$ cat config.mk
export PLATFORM = ihp-sg13g2
export DESIGN_NAME = slow_clk_monitor
export DESIGN_NICKNAME = d
export VERILOG_FILES = /design/src/rtl/slow_clk_monitor.sv
export SDC_FILE = /design/constraint.sdc
export NUM_CORES = 1
export LEC_CHECK = 0
export BUFFER_PORTS_ARGS = -buffer_cell sg13g2_buf_2
export CORE_ASPECT_RATIO = 0.75
export CORE_UTILIZATION = 60
export DETAILED_ROUTE_END_ITERATION = 6
export PLACE_DENSITY = 0.91
export SYNTH_ARGS = -nofsm -noshare
export SYNTH_HDL_FRONTEND = slang
export SYNTH_SLANG_ARGS = --single-unit
$ cat constraint.sdc
create_clock -name clk -period 4.4 [get_ports clk]
set_input_delay 1.1 -clock clk [delete_from_list [all_inputs] [get_ports clk]]
set_output_delay 1.1 -clock clk [all_outputs]
set_load 0.02 [all_outputs]
$ cat src/rtl/slow_clk_monitor.sv
// slow_clk_monitor: receives the divided scan/tick clock, synchronizes it into
// the clk domain, emits single-cycle edge strobes and measures every
// rise-to-rise period against a [MIN_PERIOD, MAX_PERIOD] window. Reports lock,
// per-period range errors and loss of the slow clock so downstream logic can
// run from clean enables instead of clocking on the divided clock.
module slow_clk_monitor #(
  parameter int CNT_W      = 32,
  parameter int MIN_PERIOD = 399_000,
  parameter int MAX_PERIOD = 401_000,
  parameter int LOCK_COUNT = 3
) (
  input  logic             clk,
  input  logic             rst_n,
  input  logic             slow_clk,
  input  logic             clr,
  output logic             rise_pulse,
  output logic             fall_pulse,
  output logic [CNT_W-1:0] period,
  output logic             period_valid,
  output logic             too_short,
  output logic             too_long,
  output logic             lost,
  output logic             locked,
  output logic             err_sticky
);

  // good_cnt must be able to hold LOCK_COUNT itself (it saturates there).
  localparam int GOOD_W = (LOCK_COUNT < 2) ? 1 : $clog2(LOCK_COUNT + 1);

  localparam logic [CNT_W-1:0]  MIN_P   = CNT_W'(MIN_PERIOD);
  localparam logic [CNT_W-1:0]  MAX_P   = CNT_W'(MAX_PERIOD);
  localparam logic [GOOD_W-1:0] LOCK_C  = GOOD_W'(LOCK_COUNT);
  localparam logic [GOOD_W-1:0] LOCK_M1 = GOOD_W'(LOCK_COUNT - 1);

  typedef enum logic [1:0] {
    ST_WAIT    = 2'd0,
    ST_MEASURE = 2'd1,
    ST_LOCKED  = 2'd2
  } state_t;

  state_t            state;
  logic              s1;
  logic              s2;
  logic              s3;
  logic              rise_det;
  logic              fall_det;
  logic [CNT_W-1:0]  cnt;
  logic [GOOD_W-1:0] good_cnt;
  logic [CNT_W-1:0]  p_meas;
  logic              p_short;
  logic              p_long;
  logic              p_in_range;
  logic              err_event;

  // Edges are taken between the second sync stage and the history flop, so
  // the FSM reacts on the same edge that registers rise_pulse.
  assign rise_det = s2 & ~s3;
  assign fall_det = ~s2 & s3;

  // The rise cycle itself is part of the period, hence the +1.
  assign p_meas     = cnt + CNT_W'(1);
  assign p_short    = (p_meas < MIN_P);
  assign p_long     = (p_meas > MAX_P);
  assign p_in_range = ~p_short & ~p_long;

  assign locked    = (state == ST_LOCKED);
  assign err_event = too_short | too_long | lost;

  // Two-flop synchronizer for the asynchronous slow clock plus a history flop.
  always_ff @(posedge clk or negedge rst_n) begin
    if (!rst_n) begin
      s1 <= 1'b0;
      s2 <= 1'b0;
      s3 <= 1'b0;
    end else begin
      s1 <= slow_clk;
      s2 <= s1;
      s3 <= s2;
    end
  end

  // Registered single-cycle edge strobes.
  always_ff @(posedge clk or negedge rst_n) begin
    if (!rst_n) begin
      rise_pulse <= 1'b0;
      fall_pulse <= 1'b0;
    end else begin
      rise_pulse <= rise_det;
      fall_pulse <= fall_det;
    end
  end

  // Period measurement, range check, lock tracking and loss timeout.
  always_ff @(posedge clk or negedge rst_n) begin
    if (!rst_n) begin
      state        <= ST_WAIT;
      cnt          <= '0;
      good_cnt     <= '0;
      period       <= '0;
      period_valid <= 1'b0;
      too_short    <= 1'b0;
      too_long     <= 1'b0;
      lost         <= 1'b0;
    end else begin
      period_valid <= 1'b0;
      too_short    <= 1'b0;
      too_long     <= 1'b0;
      lost         <= 1'b0;
      case (state)
        ST_WAIT: begin
          // First edge only starts a measurement; there is no period yet.
          cnt <= '0;
          if (rise_det) begin
            state <= ST_MEASURE;
          end
        end
        ST_MEASURE, ST_LOCKED: begin
          if (rise_det) begin
            // A rise always wins over the timeout, so a MAX_PERIOD+1 period
            // reports too_long rather than lost.
            period       <= p_meas;
            period_valid <= 1'b1;
            cnt          <= '0;
            if (p_in_range) begin
              if (good_cnt < LOCK_C) begin
                good_cnt <= good_cnt + 1'b1;
              end
              if (good_cnt >= LOCK_M1) begin
                state <= ST_LOCKED;
              end
            end else begin
              too_short <= p_short;
              too_long  <= p_long;
              good_cnt  <= '0;
              state     <= ST_MEASURE;
            end
          end else if (cnt == MAX_P) begin
            // Timeout also bounds cnt, so it can never wrap.
            lost     <= 1'b1;
            good_cnt <= '0;
            cnt      <= '0;
            state    <= ST_WAIT;
          end else begin
            cnt <= cnt + CNT_W'(1);
          end
        end
        default: begin
          cnt      <= '0;
          good_cnt <= '0;
          state    <= ST_WAIT;
        end
      endcase
    end
  end

  // Sticky error flag; a new error in the same cycle as clr keeps it set.
  always_ff @(posedge clk or negedge rst_n) begin
    if (!rst_n) begin
      err_sticky <= 1'b0;
    end else if (err_event) begin
      err_sticky <= 1'b1;
    end else if (clr) begin
      err_sticky <= 1'b0;
    end
  end

endmodule
==> results of run 1 <==
## power by group through the flow
stage	Sequential, W	Combinational, W	Clock, W
finish	0.00106	0.000135	0.000452
global route	0.00106	0.000149	0.000486
CTS	0.00106	0.000138	0.000459
detailed placement	0.00107	0.000137	0
global placement	0.00106	0.000131	0
floorplan	0.00109	0.0000494	0
## through the flow
stage	hold slack [ps]	instance area, um^2	setup slack, ps
after floorplan	184	6570	2770
after global placement	187	7060	2190
after detailed placement	190	7060	2120
after CTS	199	7460	2340
after global routing	200	7460	2110
final	196	7460	2270
## layout make-up
| type | count | area [um^2] |
|---|---|---|
| fill | 475 | 3020 |
| clock buffer | 17 | 392 |
| multi-input combinational | 270 | 2600 |
| sequential | 78 | 3820 |
| timing repair buffer | 71 | 593 |
| clock inverter | 2 | 10.9 |
| inverter | 8 | 43.5 |
## registers in the layout, summed over array words and instances, names as in the netlist, 2 cells and up
register	cells
state	2
cnt	32
period	32
good_cnt	2
## path summary, 6_finish.rpt
| check | depth (start not counted) | from | to | slack (ps) |
|---|---|---|---|---|
| max | 7 | cnt[11] | good_cnt[0] | 2270 |
| min | 0 | s1 | s2 | 200 |
| max reg2reg | 7 | cnt[11] | good_cnt[0] | 2270 |
| min reg2reg | 0 | s1 | s2 | 200 |
| max in group asynchronous | 5 | rst_n | cnt[12] | 2480 |
| min in group asynchronous | 1 | rst_n | period[24] | 1000 |
## cell families after synthesis
group,count (synthesis),share of synthesized area
mux,2,0.00552
xor+xnor,31,0.0685
buf+inv,20,0.0227
compound gates,57,0.0831
flops,78,0.582
simple gates,180,0.238
## critical path: cells and delay by family (launching register included)
family | cells | cell delay (ps)
AO/OA/AOI/OAI | 1 | 120
flip-flops | 1 | 260
multiplexers | 1 | 210
AND/OR/NAND/NOR | 5 | 1400
## cell usage after synthesis (all sizes together)
cell type | instances | share of area
mux2 | 2 | 0.0055
nor4 | 12 | 0.025
nand3 | 12 | 0.017
inv | 8 | 0.0066
xnor2 | 13 | 0.029
xor2 | 18 | 0.040
nand4 | 12 | 0.020
nand2 | 26 | 0.029
nor2b | 8 | 0.011
or2 | 4 | 0.0058
and4 | 1 | 0.0022
buf | 12 | 0.016
a221oi | 3 | 0.0066
and2 | 9 | 0.012
o21ai | 10 | 0.014
nor3 | 7 | 0.0097
a22oi | 1 | 0.0017
and3 | 5 | 0.0097
nand2b | 4 | 0.0055
nor2 | 77 | 0.085
a21o | 3 | 0.0058
a21oi | 40 | 0.055
or4 | 2 | 0.0050
dfrbpq | 78 | 0.58
or3 | 1 | 0.0019
## metal layers
layer,vias up,GRT usage,share of wire
Metal5,-,0,0.0043
Metal4,4,0.00116,0.037
Metal3,80,0.125,0.44
Metal2,1380,0.214,0.52
Metal1,1478,-,-
==> results.cfg, run 1 <==
[status]
status = complete, but fails checks
violations = max-fanout violations

[sta]
finalMaxSlewViolations = 0
finalSetupTns_ps = 0
rsz0062_at_grt = false
maxSlewHeadroom = 0.850
timing.fmax_ghz = 0.469
min_period_ps = 2130
drv_fanout = 1
fin_crit_sh = 0.485
skew_ps = 8.36
finalSetupViolCount = 0
hold_viol_final = 0
tightest_slew_ps = 376

[grt]
grt_pass1_vias = 2865
grt_max_degree = 17
grt.overflow.total = 0
antenna_found_initial = 0
grt_pass1_wl_mm = 18.4
track_usage = 0.0825

[detailed_routing]
vias = 2942
wl_metal2_mm = 5.86
drc_errors = 0
wirelength_mm = 11.3
first_pass_iters = 4
drtIter0Drc = 221
wl_metal3_mm = 4.95
metal4WireLength_um = 418
avgRoutedWirePerCell_um = 25.3
viasPerCell = 6.60
ant_nets = 0

[worst_setup_path]
critPathMaxFanout = 6
arrival_ps = 2330
startpoint_type = flip-flop
path_cells = nand4_1, nor4_1, and3_1, mux2_1, nor3_1, nand3_1, o21ai_1
cp_slowest_cell = nor4_1
cp_slowest_stage_delay_ps = 400
critical_path_required_ps = 4600
end_kind = flip-flop
crit_type = reg -> reg

[power]
power.total_w = 0.00165
p_sw_w = 0.000291
p_leak_nw = 232
swShare = 0.177
clkPwrFrac = 0.275
ir_worst_vdd_mv = 2.39
pwr-share-seq = 0.643
powerDensity_nw_per_um2 = 221
internal_power_w = 0.00135
pwr-share-comb = 0.082

[clock_tree]
cts_buffer_depth = 2
clk_pin_slew_ps = 30
clock_sinks = 78
cts_root_buf = buf_4
cts_setup_buffers = 0
cts_made_buffers = 17
clk_latency_ps = 340
post_cts_resized = 0
cts_tree = done
hold_buffers = 0
htree_levels = 4

[floorplan]
die_area_um2 = 19600
nWellTaps = 0
rows = 23
ios = 44
die_height_um = 126
initial_core_util = 0.627
die_x_um = 156
core_area_um2 = 10500

[placed_design]
dpl.hpwl_mm = 8.57
placedCellCount = 427
io_buffers = 43
gp_routability_congestion = 0.472

[layout]
fin_cells = 446
final_cell_mix = dfrbpq_1 (78), nor2_1 (77), buf_2 (43)
antennaDiodeCount = 0
layout.nets = 450
final_common_cell = dfrbpq_1
utilization = 0.712
syn_to_final_growth_pct = 13.6
layout-drive-gt1-share = 0.148

[yosys]
ys_ff_latch = 78
syn_inst = 368
yosysWarningCount = 1
synthDistinctLibCells = 29
syn_area_um2 = 6570
synth-seq-area-share = 0.582
syn_area_per_cell_um2 = 17.8
syn-num-nets = 372

[flow_run]
drv_cap = 0

[worst_hold_path]
hold_path.class = reg -> reg
No activity file was read; power rests on OpenSTA's default activity.
==> run 2, diff against run 1 <==
--- a/config.mk
+++ b/config.mk
@@ -7,9 +7,9 @@
 export LEC_CHECK = 0
 export BUFFER_PORTS_ARGS = -buffer_cell sg13g2_buf_2
 export CORE_ASPECT_RATIO = 0.75
-export CORE_UTILIZATION = 60
+export CORE_UTILIZATION = 52
 export DETAILED_ROUTE_END_ITERATION = 6
-export PLACE_DENSITY = 0.91
+export PLACE_DENSITY = 0.85
 export SYNTH_ARGS = -nofsm -noshare
 export SYNTH_HDL_FRONTEND = slang
 export SYNTH_SLANG_ARGS = --single-unit
==> constraint.sdc (replaced) <==
create_clock -name clk -period 1.9 [get_ports clk]
set_input_delay 0.475 -clock clk [delete_from_list [all_inputs] [get_ports clk]]
set_output_delay 0.475 -clock clk [all_outputs]
set_load 0.02 [all_outputs]
==> run 2 against run 1 <==
  * The flow still finishes with violations (max-fanout violations)
  * Critical path depth rose by 2
  * Global-route usage fell by 0.98 points
  * Power rose by 130%
  * Die area rose by 11%
  * Clock power rose by 130%
  * First-iteration DRC count fell by 5.9%
  * Wire length fell by 1.4%
  * Highest routed layer is now Metal4
==> results.cfg, run 2 (synthesis results as in run 1) <==
[status]
status = complete, but fails checks
violations = max-fanout violations

[placed_design]
gp_routability_congestion = 0.481
post_dp_cell_area_um2 = 7150
dpl.hpwl_mm = 8.52
placedCellCount = 439
io_buffers = 43

[worst_setup_path]
cp.buffers_inverters = 2
startpoint_type = flip-flop
crit_start = cnt[6]
critical_path_required_ps = 2110
cp_slowest_cell = dfrbpq_1
cp_slowest_stage_delay_ps = 270
r2r-start = cnt[6]
arrival_ps = 1990
path_cells = nand4_1, buf_1, nor4_2, buf_1, and2_1, and2_1, nand3_1, xnor2_1, a21oi_1
crit_family = simple AND/OR/NAND/NOR gates
crit_type = reg -> reg
critPathMaxFanout = 7
end_kind = flip-flop

[detailed_routing]
drtIter0Drc = 208
viasPerCell = 6.23
first_pass_iters = 4
wirelength_mm = 11.1
ant_nets = 0
drc_errors = 0
vias = 2876
avgRoutedWirePerCell_um = 24.1

[floorplan]
initial_core_util = 0.538
die_height_um = 132
nWellTaps = 0
core_area_um2 = 12200
ios = 44
rows = 25
die_area_um2 = 21800
die_x_um = 165

[layout]
final_common_cell = dfrbpq_1
final_cell_mix = dfrbpq_1 (78), nor2_1 (77), buf_2 (46)
reg_top3 = cnt: 32 flops, period: 32 flops
layout.nets = 466
fin_cells = 462
syn_to_final_growth_pct = 15.9
fin_area_um2 = 7610
layout-drive-gt1-share = 0.158
antennaDiodeCount = 0

[power]
pwr-share-comb = 0.084
ir_worst_vdd_mv = 5.07
p_leak_nw = 331
clkPwrFrac = 0.275
swShare = 0.176
power.total_w = 0.00382
pwr-share-seq = 0.640
p_sw_w = 0.000673
internal_power_w = 0.00314
powerDensity_nw_per_um2 = 501

[clock_tree]
cts_tree = done
cts_made_buffers = 17
cts_buffer_depth = 2
clk_pin_slew_ps = 30
clock_sinks = 78
htree_levels = 4
clk_latency_ps = 330
cts_root_buf = buf_4
hold_buffers = 0

[grt]
grt.overflow.total = 0
track_usage = 0.0727
grt_pass1_vias = 2924
antenna_found_initial = 0
grt_pass1_wl_mm = 18.0
grt_max_degree = 17

[sta]
finalSetupViolCount = 0
tightest_slew_ps = 268
skew_ps = 3.26
min_period_ps = 1780
fin_crit_sh = 0.937
hold_viol_final = 0
maxSlewHeadroom = 0.893
drv_fanout = 1
timing.fmax_ghz = 0.561
finalMaxSlewViolations = 0

[worst_hold_path]
min_from = s1
hold_path.class = reg -> reg

[flow_run]
drv_cap = 0
## run 2: cell count changes in the layout (fill, tap and decap cells not counted), sizes merged
cell  previous run  this run
buf             88       104
## run 2: routing by layer
metal   global-route usage  part of all wire  routed length, um
Metal3               0.118              0.44               4840
Metal4                   0             0.027                300
Metal5                   0                 0                  0
Metal2               0.178              0.54               5970
## run 2: cell type report
class                   count  area [um^2]
clock inverters             2         10.9
fillers                   604         4590
flip-flops and latches     78         3820
multi-input cells         270         2630
repair buffers             87          715
inverters                   8         43.5
clock buffers              17          392
## run 2: stage by stage
stage | hold slack, ps | TNS [ps] | setup slack (ps) | utilization
global route | 195 | -109 | -39.5 | 0.624
CTS | 198 | 0 | 59.2 | 0.619
detailed placement | 190 | 0 | 69.1 | 0.586
finish | 195 | 0 | 119 | 0.624
global placement | 186 | 0 | 207 | 0.586
floorplan | 184 | 0 | 275 | -
## run 2: power groups by stage
stage          clock, W  sequential (W)  combinational, W
3_3_place_gp          0         0.00246          0.000319
2_1_floorplan         0         0.00252          0.000114
5_1_grt         0.00114         0.00246          0.000358
3_5_place_dp          0         0.00246          0.000326
4_1_cts         0.00107         0.00244          0.000328
6_report        0.00105         0.00244          0.000322
## run 2: final timing paths
| check | to | cells after the start | slack [ps] |
|---|---|---|---|
| hold reg to reg | s2 | 0 | 200 |
| min in group asynchronous | cnt[24] | 1 | 390 |
| setup / recovery | period[22] | 9 | 120 |
| hold / removal | s2 | 0 | 200 |
| max in group asynchronous | period[10] | 3 | 1020 |
| setup reg to reg | period[22] | 9 | 120 |
## run 2: timing repair
| action | CTS | global route |
|---|---|---|
| setup buffers | 0 | 4 |
| endpoints found under the hold margin | 0 | 0 |
| setup endpoints to repair | 0 | 7 |
| gates resized for setup | 0 | 4 |
==> run 3, diff against run 2 <==
--- a/config.mk
+++ b/config.mk
@@ -7,9 +7,9 @@
 export LEC_CHECK = 0
 export BUFFER_PORTS_ARGS = -buffer_cell sg13g2_buf_2
 export CORE_ASPECT_RATIO = 0.75
-export CORE_UTILIZATION = 52
+export CORE_UTILIZATION = 58
 export DETAILED_ROUTE_END_ITERATION = 6
-export PLACE_DENSITY = 0.85
+export PLACE_DENSITY = 0.89
 export SYNTH_ARGS = -nofsm -noshare
 export SYNTH_HDL_FRONTEND = slang
 export SYNTH_SLANG_ARGS = --single-unit
==> constraint.sdc (replaced) <==
create_clock -name clk -period 1.8 [get_ports clk]
set_input_delay 0.45 -clock clk [delete_from_list [all_inputs] [get_ports clk]]
set_output_delay 0.45 -clock clk [all_outputs]
set_load 0.02 [all_outputs]
==> run 3 against run 2 <==
  * The run still ends with max-fanout violations unresolved
  * Sequential cell count unchanged
  * Setup slack got worse by 44 ps
  * Design area about the same
  * Global-route usage increased by 1.2 points
  * Register-to-register slack got worse by 40 ps
  * Maximum frequency increased by 3.2%
  * Count of clock-buffer cells in the layout unchanged
==> results.cfg, run 3 (synthesis results as in run 1) <==
[layout]
antennaDiodeCount = 0
reg_top3 = cnt: 32 flops, period: 32 flops
layout-drive-gt1-share = 0.158
layout.nets = 467
final_common_cell = dfrbpq_1
final_cell_mix = dfrbpq_1 (78), nor2_1 (77), buf_2 (47)
fillers = 514
syn_to_final_growth_pct = 15.9

[floorplan]
die_height_um = 127
nWellTaps = 0
initial_core_util = 0.592
ios = 44
die_area_um2 = 20100
die_x_um = 158
core_area_um2 = 11100
rows = 24

[sta]
min_period_ps = 1730
hold_ws_ps = 196
skew_ps = 4.43
timing.fmax_ghz = 0.580
hold_viol_final = 0
tightest_slew_ps = 356
maxSlewHeadroom = 0.858
rsz0062_at_grt = true
finalSetupViolCount = 0
drv_fanout = 1
fin_crit_sh = 0.959
finalMaxSlewViolations = 0

[clock_tree]
hold_buffers = 0
htree_levels = 4
cts_buffer_depth = 2
clk_latency_ps = 340
cts_made_buffers = 17
cts_root_buf = buf_4
clk_pin_slew_ps = 30
clock_sinks = 78
cts_tree = done

[worst_setup_path]
crit_path_end = state[0]
regToRegEndpoint = state[0]
crit_start = cnt[6]
arrival_ps = 1920
end_kind = flip-flop
r2r-start = cnt[6]
r2r_slack_ps = 70
startpoint_type = flip-flop
critPathMaxFanout = 7
reg2reg_depth = 10
critical_path_required_ps = 2000
crit_type = reg -> reg

[worst_hold_path]
hold_path.class = reg -> reg

[grt]
grt_pass1_vias = 3022
track_usage = 0.0846
grt.overflow.total = 0
grt_max_degree = 17
grt_pass1_wl_mm = 19.1
antenna_found_initial = 0

[detailed_routing]
vias = 2969
avgRoutedWirePerCell_um = 25.6
metal4WireLength_um = 394
ant_nets = 0
wl_metal3_mm = 5.15
wl_metal2_mm = 6.28
viasPerCell = 6.41
wirelength_mm = 11.8
drc_errors = 0
drtIter0Drc = 164
first_pass_iters = 4

[power]
powerDensity_nw_per_um2 = 530
clkPwrFrac = 0.275
p_leak_nw = 263
power.total_w = 0.00404
internal_power_w = 0.00332
swShare = 0.178
pwr-share-seq = 0.640
pwr-share-comb = 0.084
ir_worst_vdd_mv = 5.60
p_sw_w = 0.000719

[placed_design]
dpl.hpwl_mm = 8.81
io_buffers = 43
gp_routability_congestion = 0.479

[flow_run]
drv_cap = 0

[status]
violations = max-fanout violations
status = complete, but fails checks
==> run 3: cell types whose count changed in the layout (fill, tap and decap cells not counted) <==
cell and change:
nor4_2 -1, and3_1 +1, buf_4 +1, buf_1 -1, nor4_1 +1, buf_2 +1, and3_2 -1
==> run 3: worst min path at each step <==
stage	start	endpoint	slack, ps	cells after the start
floorplan	s1	s2	180	0
global placement	s1	s2	190	0
detailed placement	s1	s2	190	0
CTS	slow_clk	s1	190	1
global route	slow_clk	s1	160	1
finish	s1	s2	200	0
==> run 3: cell type report <==
| class | instances | area (um^2) | share of cell area |
|---|---|---|---|
| clock buffers | 17 | 392 | 0.0515 |
| clock inverters | 2 | 10.9 | 0.00143 |
| inverters | 8 | 43.5 | 0.00572 |
| multi-input cells | 270 | 2620 | 0.344 |
| flip-flops and latches | 78 | 3820 | 0.502 |
| repair buffers | 88 | 731 | 0.0960 |
==> run 3: critical path: stages, from the launching register on <==
cell and delay [ps]:
dfrbpq_1 270, nand4_1 250, buf_1 160, nor4_2 170, buf_2 140, buf_1 100, a21o_1 110, a22oi_1 90
buf_1 110, and2_1 80, a221oi_1 120
==> run 3: metrics by stage <==
stage / instance area, um^2 / instances / util / setup TNS, ps / worst slack [ps]
finish: 7620 / 463 / 0.686 / 0 / 74.6
detailed placement: 7170 / 441 / 0.646 / 0 / 81.2
CTS: 7570 / 460 / 0.682 / 0 / 89.5
global placement: 7170 / 441 / 0.646 / 0 / 177
global route: 7620 / 463 / 0.686 / -51.8 / -35.2
floorplan: 6570 / 368 / - / 0 / 175
==> run 3: layer usage <==
| metal | vias to the layer above | GRT usage | share of wire |
|---|---|---|---|
| Metal5 | - | 0 | 0.00059 |
| Metal4 | 3 | 0.00320 | 0.033 |
| Metal2 | 1368 | 0.210 | 0.53 |
| Metal3 | 84 | 0.134 | 0.43 |
| Metal1 | 1514 | - | - |
==> run 3: power groups by stage <==
stage	Combinational (W)	Clock (W)	Sequential [W]
3_5_place_dp	0.000342	0	0.00261
5_1_grt	0.000376	0.00120	0.00260
3_3_place_gp	0.000333	0	0.00260
2_1_floorplan	0.000121	0	0.00266
6_report	0.000339	0.00111	0.00258
4_1_cts	0.000346	0.00112	0.00258
==> run 3: repair_timing <==
action	CTS	global route
setup buffers	0	3
resized for setup	0	2
endpoints found under the setup margin	0	5
